===== config.mk =====
export PLATFORM = ihp-sg13g2
export DESIGN_NAME = src_win_seq
export DESIGN_NICKNAME = d
export VERILOG_FILES = /design/src/rtl/src_pkg.sv /design/src/rtl/src_win_seq_rd_tag_pipe.sv /design/src/rtl/src_win_seq.sv
export SDC_FILE = /design/constraint.sdc
export NUM_CORES = 1
export LEC_CHECK = 0
export BUFFER_PORTS_ARGS = -buffer_cell sg13g2_buf_2
export CAP_MARGIN = 20
export CELL_PAD_IN_SITES_DETAIL_PLACEMENT = 0
export CELL_PAD_IN_SITES_GLOBAL_PLACEMENT = 2
export CORE_ASPECT_RATIO = 1.5
export CORE_MARGIN = 25
export CORE_UTILIZATION = 45
export CTS_BUF_LIST = sg13g2_buf_8
export CTS_CLUSTER_DIAMETER = 60
export DETAILED_ROUTE_END_ITERATION = 7
export PLACE_DENSITY = 0.95
export SETUP_SLACK_MARGIN = 0.05
export SLEW_MARGIN = 40
export SYNTH_ARGS = -nofsm -noshare
export SYNTH_HDL_FRONTEND = slang
export SYNTH_SLANG_ARGS = --single-unit

===== constraint.sdc =====
create_clock -name clk -period 4.32 [get_ports clk]
set_clock_uncertainty 0.2 [all_clocks]
set_input_delay 0.648 -clock clk [delete_from_list [all_inputs] [get_ports clk]]
set_output_delay 0.648 -clock clk [all_outputs]
set_load 0.02 [all_outputs]

===== src/rtl/src_pkg.sv =====
// Shared constants and types for the source-window read sequencer.
package src_pkg;

  localparam int IMG_W  = 28;
  localparam int IMG_H  = 28;
  localparam int K      = 3;
  localparam int ADDR_W = 12;
  localparam int TAP_W  = 4;
  localparam int POS_W  = 5;

  typedef enum logic [1:0] {
    IDLE  = 2'd0,
    RUN   = 2'd1,
    DRAIN = 2'd2,
    DONE  = 2'd3
  } state_t;

  // Identifies one issued read so it can be re-associated with qa later.
  typedef struct packed {
    logic             vld;
    logic [TAP_W-1:0] tap;
    logic [POS_W-1:0] row;
    logic [POS_W-1:0] col;
  } tag_t;

endpackage


===== src/rtl/src_win_seq_rd_tag_pipe.sv =====
// Delay line matching the source-buffer read latency; carries the read tag
// alongside the data so the consumer sees tap/position aligned with qa.
module rd_tag_pipe
  import src_pkg::*;
#(
  parameter int RD_LAT = 2
) (
  input  logic clk,
  input  logic rst,
  input  tag_t din,
  output tag_t dout,
  output logic empty
);

  tag_t stg [1:RD_LAT];

  always_ff @(posedge clk) begin
    if (rst) begin
      for (int i = 1; i <= RD_LAT; i++) stg[i] <= '0;
    end else begin
      stg[1] <= din;
      for (int i = 2; i <= RD_LAT; i++) stg[i] <= stg[i-1];
    end
  end

  always_comb begin
    empty = 1'b1;
    for (int i = 1; i <= RD_LAT; i++)
      if (stg[i].vld) empty = 1'b0;
  end

  assign dout = stg[RD_LAT];

endmodule


===== src/rtl/src_win_seq.sv =====
// Walks every KxK window of the source image, issuing one buffer read per
// cycle, and re-aligns each read's tap/position tag with the returned data.
module src_win_seq #(
  parameter int IMG_W  = src_pkg::IMG_W,
  parameter int IMG_H  = src_pkg::IMG_H,
  parameter int K      = src_pkg::K,
  parameter int RD_LAT = 2
) (
  input  logic        clk,
  input  logic        rst,
  input  logic        start,
  input  logic        stall,
  output logic        cena,
  output logic [11:0] aa,
  output logic        win_valid,
  output logic [3:0]  win_tap,
  output logic [4:0]  pos_row,
  output logic [4:0]  pos_col,
  output logic        last_tap,
  output logic        busy,
  output logic        done
);
  import src_pkg::*;

  localparam logic [ADDR_W-1:0] W_A    = ADDR_W'(IMG_W);
  localparam logic [POS_W-1:0]  C_LAST = POS_W'(IMG_W - K);
  localparam logic [POS_W-1:0]  R_LAST = POS_W'(IMG_H - K);
  localparam logic [TAP_W-1:0]  K_LAST = TAP_W'(K - 1);
  localparam logic [TAP_W-1:0]  T_LAST = TAP_W'(K*K - 1);

  state_t            state;
  logic [POS_W-1:0]  r, c;
  logic [TAP_W-1:0]  kr, kc, tap;
  // Running bases: row_base = r*W, pos_base = row_base+c, tap_row = pos_base+kr*W
  logic [ADDR_W-1:0] row_base, pos_base, tap_row;
  logic              issue, last_issue, pipe_empty;
  tag_t              tag_in, tag_out;

  assign issue      = (state == RUN) && !stall;
  assign last_issue = (r == R_LAST) && (c == C_LAST) && (kr == K_LAST) && (kc == K_LAST);
  assign cena       = ~(issue && !rst);

  always_comb begin
    tag_in = '0;
    if (issue) begin
      tag_in.vld = 1'b1;
      tag_in.tap = tap;
      tag_in.row = r;
      tag_in.col = c;
    end
  end

  always_ff @(posedge clk) begin
    if (rst) begin
      state    <= IDLE;
      r        <= '0;
      c        <= '0;
      kr       <= '0;
      kc       <= '0;
      tap      <= '0;
      row_base <= '0;
      pos_base <= '0;
      tap_row  <= '0;
      aa       <= '0;
      busy     <= 1'b0;
      done     <= 1'b0;
    end else begin
      case (state)
        IDLE: if (start) begin
          state    <= RUN;
          busy     <= 1'b1;
          r        <= '0;
          c        <= '0;
          kr       <= '0;
          kc       <= '0;
          tap      <= '0;
          row_base <= '0;
          pos_base <= '0;
          tap_row  <= '0;
          aa       <= '0;
        end
        RUN: if (issue) begin
          if (last_issue) begin
            state <= DRAIN;
          end else if (kc != K_LAST) begin
            kc  <= kc + 1'b1;
            tap <= tap + 1'b1;
            aa  <= aa + 1'b1;
          end else if (kr != K_LAST) begin
            kc      <= '0;
            kr      <= kr + 1'b1;
            tap     <= tap + 1'b1;
            tap_row <= tap_row + W_A;
            aa      <= tap_row + W_A;
          end else if (c != C_LAST) begin
            kc       <= '0;
            kr       <= '0;
            tap      <= '0;
            c        <= c + 1'b1;
            pos_base <= pos_base + 1'b1;
            tap_row  <= pos_base + 1'b1;
            aa       <= pos_base + 1'b1;
          end else begin
            kc       <= '0;
            kr       <= '0;
            tap      <= '0;
            c        <= '0;
            r        <= r + 1'b1;
            row_base <= row_base + W_A;
            pos_base <= row_base + W_A;
            tap_row  <= row_base + W_A;
            aa       <= row_base + W_A;
          end
        end
        DRAIN: if (pipe_empty) begin
          state <= DONE;
          done  <= 1'b1;
        end
        DONE: begin
          state <= IDLE;
          done  <= 1'b0;
          busy  <= 1'b0;
        end
        default: state <= IDLE;
      endcase
    end
  end

  rd_tag_pipe #(.RD_LAT(RD_LAT)) u_pipe (
    .clk   (clk),
    .rst   (rst),
    .din   (tag_in),
    .dout  (tag_out),
    .empty (pipe_empty)
  );

  assign win_valid = tag_out.vld;
  assign win_tap   = tag_out.tap;
  assign pos_row   = tag_out.row;
  assign pos_col   = tag_out.col;
  assign last_tap  = tag_out.vld && (tag_out.tap == T_LAST);

endmodule


Yosys cells after proc, flatten, opt, wreduce, memory -nomap -nowiden
Memories as Yosys holds them, arrays and structs flattened.
Cells that the tools add are included.

word-level totals
  memory bits (writable) = 30
  register bits = 74
  word-level logic and storage cells = 130
  input bits = 4
  output and inout bits = 31
  bits in read-only memories = 0
  latch bits = 0
  memories = 1

memory list
  name        words  width  read ports  clocked after Yosys merged registers in  wr ports  RTL line                       source
  u_pipe.stg  2      15     2           0                                        2         src_win_seq_rd_tag_pipe.sv:15  tag_t stg [1:RD_LAT];

cells by class
  shift-type cells = 0
  $lt $le $gt $ge = 0
  multipliers = 0
  eq/ne operators = 19
  bitwise operators = 3
  $add $sub $neg = 9
  reductions and logical operators = 19
  divide/modulo/power cells = 0
  muxes and demuxes = 67

operator list
  kind                                                                     number
  12-bit 2-to-1 mux                                                        18
  12-bit one-hot mux with 2 select lines                                   4
  5-bit 2-to-1 mux                                                         11
  4-bit 2-to-1 mux                                                         12
  15-bit 2-to-1 mux                                                        3
  12-bit by 1-bit adder with 12-bit output, second input constant          2
  12-bit by 5-bit adder with 12-bit output, second input constant          2
  4-bit one-hot mux with 2 select lines                                    3
  5-bit one-hot mux with 2 select lines                                    2
  2-bit inequality test, second input constant                             8
  4-bit by 1-bit adder with 4-bit output, second input constant            3
  5-bit by 1-bit adder with 5-bit output, second input constant            2
  5-bit equality test, second input constant                               2
  4-bit by 2-bit equality test with 1-bit output, second input constant    2
  2-bit 2-to-1 mux                                                         4
  4-bit by 2-bit inequality test with 1-bit output, second input constant  2
  2-bit one-hot mux with 4 select lines                                    1
  4-bit AND reduction                                                      2
  1-bit 2-to-1 mux                                                         7
  7-bit AND reduction                                                      1
  1-bit logical AND                                                        6
  6-bit AND reduction                                                      1
  2-bit nonzero test                                                       3
  5-bit inequality test, second input constant                             1
  10 further kinds                                                         15

Depth between registers and ports, before layout
Gate-level depths: netlist of the first run.

  word-level depth = 7
  gate-level depth with buffers = 10
  mapped depth without buffers = 6

Modules after synthesis
From an unflattened synthesis of the first run, not the netlist that was laid out.

second synthesis, totals
  cell total of the unflattened synthesis = 671
  area, all modules = 10,633.9 um^2

modules (own cells, without submodules)
  module       cells each  area an instance (um^2)  seq. area each (um^2)  instances
  src_win_seq  606         8,698.0                  3,527.2                1
  rd_tag_pipe  65          1,936.0                  1,469.7                1

Worst setup path after synthesis of the first run
No wires, ideal clock.

  path kind = input -> register
  from = input port stall
  to = register pos_base[2]
  cell stages on the path = 7
  setup slack = 2.479 ns
  arrival time = 1.523 ns
  data required time = 4.003 ns
  cell sequence = nand2b_1 > a21o_1 > buf_2 > nor3_2 > nand2_2 > mux2_1 > and2_1

between the ends
  word-level cells in the longest chain between the ends = 4

ends and longest elaborated chain
  element                          RTL line            source
  start: declaration               src_win_seq.sv:12   input logic stall,
  1-bit zero test                  src_win_seq.sv:39   assign issue = (state == RUN) && !stall;
  1-bit logical AND                src_win_seq.sv:39
  2-bit inequality test (no line)  n/a
  6-bit AND reduction (no line)    n/a
  end signal: assignment           src_win_seq.sv:100  pos_base <= pos_base + 1'b1;
  end signal: assignment           src_win_seq.sv:110  pos_base <= row_base + W_A;
  end: declaration                 src_win_seq.sv:35   logic [ADDR_W-1:0] row_base, pos_base, tap_row;

No other way between the ends.
A chain may end at the register's enable or synchronous reset.

Worst setup path in the final report of the first run
  from = input port rst
  to = output port cena

between the ends
  word-level cells in the longest chain between the ends = 3

ends and longest elaborated chain
  element             RTL line           source
  start: declaration  src_win_seq.sv:10  input logic rst,
  1-bit zero test     src_win_seq.sv:41  assign cena = ~(issue && !rst);
  1-bit logical AND   src_win_seq.sv:41
  1-bit inverter      src_win_seq.sv:41
  end: declaration    src_win_seq.sv:13  output logic cena,

No other way between the ends.

==> metrics.md, run 1 <==
| Metric | Value |
|---|---|
| Final min period | `2322 ps` |
| Synth warnings | `1` |
| Failing checks | `max-fanout violations` |
| Sw Share | `about 17%` |
| VDD IR-drop max | `5.409 mV` |
| Register area share after synthesis | `48.75%` |
| Initial Utilization | `46.15%` |
| First-pass GRT wire length | `~32 mm` |
| Final Hold Viols | `0` |
| Metal3 GRT Util | `8.647%` |
| Fmax | `430.7 MHz` |
| CTS tree | `built` |
| Cts hold-fix bufs | `0` |
| Reg2reg start | `c[1]` |
| Crit start category | `input port` |
| Total GRT Usage | `under 10%` |
| Cell family with most CP delay | `buffers and inverters` |
| Share of layout cells above drive strength 1 | `a little under a tenth` |
| Register bit total from synthesis | `102` |
| Logic gate share of total power | `5.9%` |
| NetSw | `338.6 µW` |
| Slowest-stage cell, CP | `nor3_2` |
| CP Class | `input port to primary output` |
| Syn_area_per_cell | `~16 µm²` |
| Total die area | `slightly above 40000 µm²` |
| Worst hold path type | `register to register` |
| Tap Count | `0` |
| Antenna cells | `0` |
| Worst-margin pin slew | `476.3 ps` |
| Power share of the clock group | `27.4%` |
| CORE AREA | `approximately 22000 µm²` |
| Hpwl dp | `15.99 mm` |
| Port Buf Inserts | `34` |
| Clock Latency Late Sink | `between 200 and 250 ps` |
| Gpl congestion | `0.4773` |
| Final net count | `773` |
| Critical path data arrival time | `1470 ps` |
| Setup repair bufs after CTS | `0` |
| Leakage | `slightly above 700 nW` |
| H-tree depth | `4` |
| R2R cell count | `8` |
| DR WL/cell | `roughly 26 µm` |
| Largest net degree at the start of global routing | `17` |
| Reg2reg end | `tap_row[0]` |
| Critical Path, Cell by Cell | `buf_2 > buf_1 > nor3_2 > inv_1 > buf_2` |
| Post-synth top flop | `dfrbpq_1` |
| Max Cap Viol | `0` |
| Die X | `173.2 µm` |
| GR peak layer | `Metal2` |
| Area of the mapped netlist | `10250 µm²` |
| Internal | `1.625 mW` |
| WL final | `20.21 mm` |
| Worst EP required | `approximately 3500 ps` |
| Fin crit share | `53.75%` |
| Max incr delay on CP | `280 ps` |
| CTS Buffer Depth | `2` |
| Hold WS | `56.56 ps` |
| Via count | `4723` |
| Max-fanout violation count | `1` |
| Initial DRC Count | `approximately 360` |
| GRT Metal4 Usage | `0.2194%` |
| Clk sinks | `102` |
| # resized after CTS | `0` |
| Setup TNS | `0 ps` |
| Root buf cell | `buf_8` |
| Reg2reg setup slack | `2080 ps` |
| CTS Buf Count | `17` |
| Hold path startpoint | `u_pipe.stg[1][1]` |
| Vias in the first global route | `4575` |
| RSZ-0062 raised after global routing | `false` |
| WP buf/inv | `4` |
| Pwr per Cell Area | `roughly 170 nW/µm²` |
| Row cnt | `48` |
| Hold Path End | `u_pipe.stg[2][1]` |
| Sequential Power Share | `66.8%` |
| Hold-critical path depth | `1` |
| Worst path most repeated cell | `buf_2` |
| Antenna violations before repair | `0` |
| I/O pin count | `35` |
| Length of the first detailed-routing pass in iterations | `5` |
| Die Y-Extent | `234.8 µm` |
| GRT Residual Overflow | `0` |
| Crit end category | `primary output` |
| Max_slew headroom | `81.00%` |
| Residual DRC count | `0` |
| Final setup viols | `0` |
| Metal2 usage | `19.93%` |
| Synth cell types | `37` |
| Crit-path max FO | `8` |
| Slew Limit Fails | `0` |
| Post-Synthesis Cells | `roughly 630` |
| Status | `complete, but fails checks` |
| Via density | `6.079` |
| Post-route ant nets | `0` |
| Layout Area Growth over Synthesis | `11.86%` |
| CTS clk-pin slew, worst paths | `around 30 ps` |
## power by group through the flow
stage	logic, mW	registers (mW)	clock network (mW)
floorplan	0.0889	1.32	0
global placement	0.112	1.32	0
detailed placement	0.113	1.33	0
CTS	0.113	1.31	0.553
global route	0.128	1.31	0.586
finish	0.115	1.31	0.537
## through the flow
stage	utilization (%)	power (mW)	area [µm²]	worst slack (ps)	cells
2_1_floorplan	-	1.412	10980	2479	728
6_report	51.63	1.964	11470	1998	777
4_1_cts	51.63	1.977	11470	2000	777
3_3_place_gp	49.58	1.437	11010	1980	750
5_1_grt	51.63	2.027	11470	1907	777
3_5_place_dp	49.58	1.438	11010	1937	750
## cells by family after synthesis
logic type / synth area share (%)
buf+inv: 6.090
compound gates: 12.62
simple gates: 25.99
mux: 1.239
xor+xnor: 5.240
flops: 48.75
other cells: 0.07081
## synth_stat cells (8+ instances only)
cell type,number,area share [%]
nor2_1,66,4.7
nand2_1,43,3.0
a22oi_1,14,1.5
dfrbpq_1,102,49
a21o_1,17,2.1
nand4_1,23,2.4
and2_1,22,1.9
o21ai_1,41,3.6
buf_2,11,0.97
nor4_1,8,0.85
xnor2_1,16,2.3
inv_1,19,1.0
nor3_1,17,1.5
nand2b_1,12,1.1
a221oi_1,12,1.7
nand3_1,28,2.5
nor2b_1,28,2.5
a21oi_1,37,3.3
buf_1,23,1.6
or2_1,9,0.80
xor2_1,21,3.0
## flip-flops by register name (all words and copies together) (netlist names)
register,count
u_pipe.stg,30
aa,12
tap,4
busy,1
row_base,10
pos_base,12
done,1
c,5
kc,4
state,2
r,5
kr,4
tap_row,12
## layer usage
layer | up-vias | part of all wire, % | wire (µm)
Metal3 | 140 | 36 | 7372
Metal5 | - | 0 | 0
Metal1 | 2443 | - | -
Metal4 | 0 | 5.1 | 1039
Metal2 | 2140 | 58 | 11800
## cells in the final DEF, fill, tap and decap left out, types with 4 or more instances in the layout
cell / Yosys / layout
dfrbpq_1: 102 / 102
xnor2_1: 16 / 16
nor2_1: 66 / 66
nand3_1: 28 / 28
or2_1: 9 / 9
and4_1: 5 / 5
nand2_1: 43 / 43
tiehi: 1 / 102
buf_1: 23 / 33
nand4_1: 23 / 23
nand2_2: 4 / 4
a21oi_1: 37 / 37
nor3_1: 17 / 17
nor2b_1: 28 / 28
xor2_1: 21 / 21
buf_8: 7 / 17
nor2_2: 5 / 5
nand2b_1: 12 / 12
buf_2: 11 / 34
a21o_1: 17 / 17
and2_1: 22 / 22
inv_1: 19 / 29
and3_1: 5 / 5
a221oi_1: 12 / 12
mux2_1: 7 / 7
a22oi_1: 14 / 14
nor4_1: 8 / 8
o21ai_1: 41 / 41
or3_1: 5 / 5
## cell type report
cell class,instances,area [µm²]
Clock buffer,17,401.0
Fill cell,1302,10740
Inverter,19,103.4
Tie cell,102,740.3
Timing Repair Buffer,67,547.9
Clock inverter,10,54.43
Sequential cell,102,4997
Multi-Input combinational cell,460,4621
## how the worst max path moves through the flow
stage,start,slack (ps),end,cells past startpoint
2_1_floorplan,stall,2480,pos_base[2],7
3_3_place_gp,stall,1980,row_base[7],9
3_5_place_dp,stall,1940,row_base[11],9
4_1_cts,rst,2000,cena,5
5_1_grt,c[1],1910,tap_row[0],8
6_report,rst,2000,cena,5
Note: power is estimated with default switching activity, not from simulation.
==> run 2, diff against run 1 <==
--- a/config.mk
+++ b/config.mk
@@ -11,11 +11,11 @@
 export CELL_PAD_IN_SITES_GLOBAL_PLACEMENT = 2
 export CORE_ASPECT_RATIO = 1.5
 export CORE_MARGIN = 25
-export CORE_UTILIZATION = 45
+export CORE_UTILIZATION = 38
 export CTS_BUF_LIST = sg13g2_buf_8
 export CTS_CLUSTER_DIAMETER = 60
 export DETAILED_ROUTE_END_ITERATION = 7
-export PLACE_DENSITY = 0.95
+export PLACE_DENSITY = 0.88
 export SETUP_SLACK_MARGIN = 0.05
 export SLEW_MARGIN = 40
 export SYNTH_ARGS = -nofsm -noshare
==> constraint.sdc (replaced) <==
create_clock -name clk -period 1.9 [get_ports clk]
set_clock_uncertainty 0.2 [all_clocks]
set_input_delay 0.285 -clock clk [delete_from_list [all_inputs] [get_ports clk]]
set_output_delay 0.285 -clock clk [all_outputs]
set_load 0.02 [all_outputs]
==> run 2 against run 1 <==
  * The flow still finishes with violations (max-fanout violations)
  * Non-clock buffer count is 32 higher
  * Via count is 2.1% higher
  * Combinational power is 140% higher
  * Flip-flop and latch count stayed put
  * Utilization is 6.9 points lower
  * Count of clock-buffer cells in the layout stayed put
  * Critical path depth is 3 higher
  * Register-to-register slack worse by 2000 ps
  * Global-route usage is 0.43 points lower
  * Total power is 130% higher
  * Sequential share of layout area is 1.0 points lower
  * Setup slack worse by 1900 ps
  * Critical endpoint is now kr[3]
==> metrics.md, run 2 (same netlist as run 1, synthesis figures left out) <==
| Metric | Value |
|---|---|
| Status | `complete, but fails checks` |
| Failing checks | `max-fanout violations` |
| Setup WS post-layout | `127.7 ps` |
| Fin crit share | `93.28%` |
| Max incr delay on CP | `~300 ps` |
| CTS Buf Count | `17` |
| Final Hold Viols | `0` |
| Worst hold path type | `register to register` |
| I/O pin count | `35` |
| Max Cap Viol | `0` |
| Initial DRC Count | `372` |
| WL final | `21.42 mm` |
| Slew Limit Fails | `0` |
| Gpl congestion | `0.5117` |
| CTS Buffer Depth | `2` |
| Dpl cell area | `roughly 11000 µm²` |
| CORE AREA | `26230 µm²` |
| Vias in the first global route | `~4700` |
| CP Class | `register to register` |
| WP buf/inv | `2` |
| Worst EP required | `1810 ps` |
| Antenna violations before repair | `0` |
| Tap Count | `0` |
| Layout Area Growth over Synthesis | `14.53%` |
| Die Y-Extent | `251.1 µm` |
| Via density | `around 6.0` |
| Initial Utilization | `39.08%` |
| Length of the first detailed-routing pass in iterations | `4` |
| Critical Path, Cell by Cell | `nor2b_2 > nand4_1 > or4_1 > buf_1 > buf_1 > nand4_1 > xor2_1 > nor2_1` |
| Residual DRC count | `0` |
| Total die area | `about 46000 µm²` |
| Fmax | `564.3 MHz` |
| Clock Latency Late Sink | `230 ps` |
| Hpwl dp | `~17 mm` |
| Port Buf Inserts | `34` |
| Crit start category | `register` |
| H-tree depth | `4` |
| Root buf cell | `buf_8` |
| Via count | `4822` |
| Final net count | `between 800 and 900` |
| Final setup viols | `0` |
| Leakage | `941.3 nW` |
| Hold WS | `57.11 ps` |
| GRT Residual Overflow | `0` |
| Share of layout cells above drive strength 1 | `10.14%` |
| Total GRT Usage | `roughly 6.4%` |
| Worst-margin pin slew | `314.1 ps` |
| Setup WS pre-CTS | `106.2 ps` |
| Antenna cells | `0` |
| Largest net degree at the start of global routing | `17` |
| VDD IR-drop max | `3.722 mV` |
| Final min period | `~1800 ps` |
| Max_slew headroom | `87.47%` |
| Crit end category | `register` |
| DR WL/cell | `26.47 µm` |
| Clk sinks | `~100` |
| Final instance area | `~12000 µm²` |
| CTS clk-pin slew, worst paths | `30 ps` |
| CTS tree | `built` |
| Critical path data arrival time | `between 1500 and 2000 ps` |
| Commonest cells after routing, fill and taps aside | `102 x dfrbpq_1, 102 x tiehi, 66 x nor2_1` |
| Post-layout util | `44.76%` |
| Die X | `184.1 µm` |
| Setup TNS | `0 ps` |
| Cell family with most CP delay | `simple AND/OR/NAND/NOR gates` |
| Crit-path max FO | `7` |
| Most flop-heavy register | `u_pipe.stg` |
| Post-route ant nets | `0` |
| First-pass GRT wire length | `between 30 and 40 mm` |
| Pwr per Cell Area | `381.5 nW/µm²` |
| Slowest-stage cell, CP | `or4_1` |
| Max reg flops | `30` |
| Row cnt | `52` |
| RSZ-0062 raised after global routing | `false` |
| Max-fanout violation count | `1` |
==> run 2: routing by layer <==
layer,GRT usage [%],share of wire [%],routed length [µm]
Metal5,0,0,0
Metal4,0.1562,4.6,993
Metal3,8.145,36,7661
Metal2,18.60,60,12760
==> run 2: layout make-up <==
type	count	area, µm²
Multi-Input combinational cell	460	4627
Clock inverter	10	54.43
Fill cell	1624	14490
Tie cell	102	740.3
Timing Repair Buffer	99	816.5
Clock buffer	17	401.0
Sequential cell	102	4997
Inverter	19	103.4
==> run 2: worst register-to-register path, stage by stage (launching register included) <==
cell and delay [ps]:
dfrbpq_1 220, nor2b_2 180, nand4_1 170, or4_1 300, buf_1 150, buf_1 150
nand4_1 90, xor2_1 130, nor2_1 60
==> run 2: metrics by stage <==
step | instances | power (mW)
final | 809 | 4.478
after global routing | 809 | 4.636
after CTS | 804 | 4.521
after detailed placement | 777 | 3.284
after global placement | 777 | 3.280
after floorplan | 728 | 3.211
==> run 2: where the power goes <==
group          switching, mW  internal [mW]  total (mW)
Clock                  0.550          0.669        1.22
Sequential            0.0289           2.95        2.98
Combinational          0.196         0.0795       0.276
Total                  0.775           3.70        4.48
==> run 2: final timing paths <==
path | startpoint | depth (start not counted) | end | slack, ps
min | u_pipe.stg[1][5] | 1 | u_pipe.stg[2][5] | 60
min reg2reg | u_pipe.stg[1][5] | 1 | u_pipe.stg[2][5] | 60
max | kc[1] | 8 | kr[3] | 130
max reg2reg | kc[1] | 8 | kr[3] | 130
==> run 2: what timing repair did <==
item / in CTS / in global routing
endpoints found under the setup margin: 1 / 35
gates resized for setup: 1 / 2
pin swaps: 0 / 3
hold buffers: 0 / 0
setup buffers: 0 / 5
==> run 3, diff against run 2 <==
--- a/config.mk
+++ b/config.mk
@@ -5,17 +5,18 @@
 export SDC_FILE = /design/constraint.sdc
 export NUM_CORES = 1
 export LEC_CHECK = 0
+export ABC_AREA = 1
 export BUFFER_PORTS_ARGS = -buffer_cell sg13g2_buf_2
 export CAP_MARGIN = 20
 export CELL_PAD_IN_SITES_DETAIL_PLACEMENT = 0
 export CELL_PAD_IN_SITES_GLOBAL_PLACEMENT = 2
 export CORE_ASPECT_RATIO = 1.5
 export CORE_MARGIN = 25
-export CORE_UTILIZATION = 38
+export CORE_UTILIZATION = 37
 export CTS_BUF_LIST = sg13g2_buf_8
 export CTS_CLUSTER_DIAMETER = 60
 export DETAILED_ROUTE_END_ITERATION = 7
-export PLACE_DENSITY = 0.88
+export PLACE_DENSITY = 0.89
 export SETUP_SLACK_MARGIN = 0.05
 export SLEW_MARGIN = 40
 export SYNTH_ARGS = -nofsm -noshare
==> run 3 against run 2 <==
  * The flow still finishes with violations (max-fanout violations)
  * First-iteration DRC count decreased by 27%
  * Flip-flop and latch count unchanged
  * Count of clock-buffer cells in the layout unchanged
  * Cell area decreased by 4.1%
  * Non-clock buffer count increased by 34
  * Cell count increased by 2.5%
  * Via count decreased by 10%
  * Largest power group unchanged
  * Highest routed layer unchanged
==> metrics.md, run 3 <==
| Metric | Value |
|---|---|
| Post-Synthesis Cells | `583` |
| Max reg flops | `30` |
| Residual DRC count | `0` |
| Final net count | `825` |
| CTS Buf Count | `17` |
| Critical path data arrival time | `1780 ps` |
| Clk sinks | `102` |
| Total GRT Usage | `under 10%` |
| Cells after DPL | `775` |
| I/O pin count | `35` |
| Fmax | `537.1 MHz` |
| Non-filler cells, final | `between 800 and 900` |
| Commonest cells after routing, fill and taps aside | `102 x tiehi, 99 x dfrbpq_1, 87 x inv_1` |
| CTS clk-pin slew, worst paths | `30 ps` |
| Leakage | `roughly 830 nW` |
| Crit start category | `register` |
| Clock Latency Late Sink | `approximately 230 ps` |
| Synth area leaders | `dfrbpq_1 55%, o21ai_1 6.5%, nor2_1 6.4%` |
| Area of the mapped netlist | `about 9000 µm²` |
| First-pass GRT wire length | `27.04 mm` |
| Vias in the first global route | `4260` |
| Final min period | `between 1500 and 2000 ps` |
| Worst EP required | `1810 ps` |
| Yosys top cell by area | `dfrbpq_1` |
| Post-synth top flop | `dfrbpq_1` |
| Total die area | `~43000 µm²` |
| Pwr per Cell Area | `539.2 nW/µm²` |
| Layout Area Growth over Synthesis | `24.71%` |
| Final Hold Viols | `0` |
| Tap Count | `0` |
| Die Y-Extent | `between 200 and 250 µm` |
| Via density | `about 5.2` |
| Reg2reg setup slack | `40 ps` |
| Share of layout cells above drive strength 1 | `about an eighth` |
| Max Cap Viol | `0` |
| Gpl congestion | `0.4994` |
| Post-route ant nets | `0` |
| Area occupied by multi-input gates | `between 3000 and 4000 µm²` |
| Fin crit share | `97.98%` |
| Syn_area_per_cell | `15.49 µm²` |
| Die X | `177.6 µm` |
| Port Buf Inserts | `34` |
| Most flop-heavy register | `u_pipe.stg` |
| CORE AREA | `23950 µm²` |
| Fill cells | `between 1000 and 1500` |
| CP Class | `register to register` |
| DR WL/cell | `21.20 µm` |
| Failing checks | `max-fanout violations` |
| Largest net degree at the start of global routing | `17` |
| Most common cell after layout, fill and taps aside | `tiehi` |
| Final setup viols | `0` |
| CTS tree | `built` |
| Status | `complete, but fails checks` |
| CTS Buffer Depth | `2` |
| Worst hold path type | `register to register` |
| Length of the first detailed-routing pass in iterations | `4` |
| Antenna violations before repair | `0` |
| FF/Latch Area | `5002 µm²` |
| Register bit total from synthesis | `102` |
| Worst-margin pin slew | `approximately 230 ps` |
| Initial Utilization | `37.70%` |
| Synth top cells by count | `102 x dfrbpq_1, 80 x inv_1, 80 x nor2_1, 69 x nand2_1, 65 x o21ai_1` |
| Synth warnings | `1` |
| Initial DRC Count | `272` |
| Hpwl dp | `13.94 mm` |
| Synth cell types | `31` |
| Root buf cell | `buf_8` |
| RSZ-0062 raised after global routing | `true` |
| VDD IR-drop max | `13.51 mV` |
| Crit-path max FO | `3` |
| Antenna cells | `0` |
| Max-fanout violation count | `1` |
| Register area share after synthesis | `55.34%` |
| Setup TNS | `0 ps` |
| Row cnt | `50` |
| WL final | `17.58 mm` |
| Slew Limit Fails | `0` |
| Via count | `roughly 4300` |
| Crit end category | `register` |
| H-tree depth | `4` |
| Top-area cell type share of the netlist area | `a little under three fifths` |
| Max_slew headroom | `~90%` |
| Top-count cell post-synth | `dfrbpq_1` |
| GRT Residual Overflow | `0` |
-- run 3: power by group --
group / internal (mW) / switching (mW)
clock: 0.668 / 0.542
combinational: 0.513 / 1.01
sequential: 3.23 / 0.108
total: 4.42 / 1.66
-- run 3: timing repair --
| action | CTS | global route |
|---|---|---|
| gates resized for setup | 2 | 28 |
| hold buffers | 1 | 0 |
| endpoints found under the setup margin | 37 | 42 |
| pin swaps | 1 | 10 |
| hold endpoints to repair | 1 | 0 |
| setup buffers | 1 | 25 |
-- run 3: area by class of cell --
class                   instances  area share (%)
multi-input cells             380           31.09
clock buffers                  17           3.560
inverters                      85           4.302
flip-flops and latches        102           44.42
repair buffers                133           9.570
clock inverters                10          0.4833
tie cells                     102           6.573
-- run 3: metal layers --
metal / wire, µm / vias up / GRT usage, %
Metal1: - / 2360 / -
Metal4: 1330 / 0 / 0.02077
Metal5: 0 / - / 0
Metal3: 6452 / 111 / 7.542
Metal2: 9793 / 1857 / 15.62
-- run 3: kinds of logic (layout without fill, tap and decap cells) --
| logic type | Yosys count | after routing | share of synthesized area [%] |
|---|---|---|---|
| buf+inv | 100 | 245 | 6.671 |
| compound gates | 127 | 127 | 13.56 |
| flops | 102 | 102 | 55.34 |
| other cells | 1 | 102 | 0.08037 |
| xor+xnor | 12 | 12 | 1.929 |
| simple gates | 241 | 241 | 22.42 |
-- run 3: worst paths after layout --
path | endpoint | startpoint | cells after the start
max | aa[5] | aa[1] | 17
min reg2reg | u_pipe.stg[2][6] | u_pipe.stg[1][6] | 1
min | u_pipe.stg[2][6] | u_pipe.stg[1][6] | 1
max reg2reg | aa[5] | aa[1] | 17
-- run 3: stage by stage --
step / worst slack, ps / hold slack, ps / area (µm²) / utilization [%] / power, mW
2_1_floorplan: 220.9 / 46.36 / 9763 / - / 4.249
3_3_place_gp: 7.938 / 47.21 / 10490 / 43.80 / 4.819
3_5_place_dp: -14.91 / 50.82 / 10490 / 43.80 / 4.828
4_1_cts: 58.64 / 59.22 / 10980 / 45.86 / 6.061
5_1_grt: -45.09 / 66.30 / 11260 / 47.02 / 6.395
6_report: 38.30 / 52.27 / 11260 / 47.02 / 6.073
-- run 3: critical path, cell delays in order, from the launching register on --
cell and delay, ps:
dfrbpq_2 200, nand2_2 70, nor2_2 90, nand2_2 90, nor3_2 160, buf_1 110, buf_1 70, buf_1 70
buf_1 80, buf_1 60, buf_1 70, buf_1 80, buf_1 70, buf_1 60, buf_1 70, o21ai_1 70
nand2_1 60, a21oi_2 60
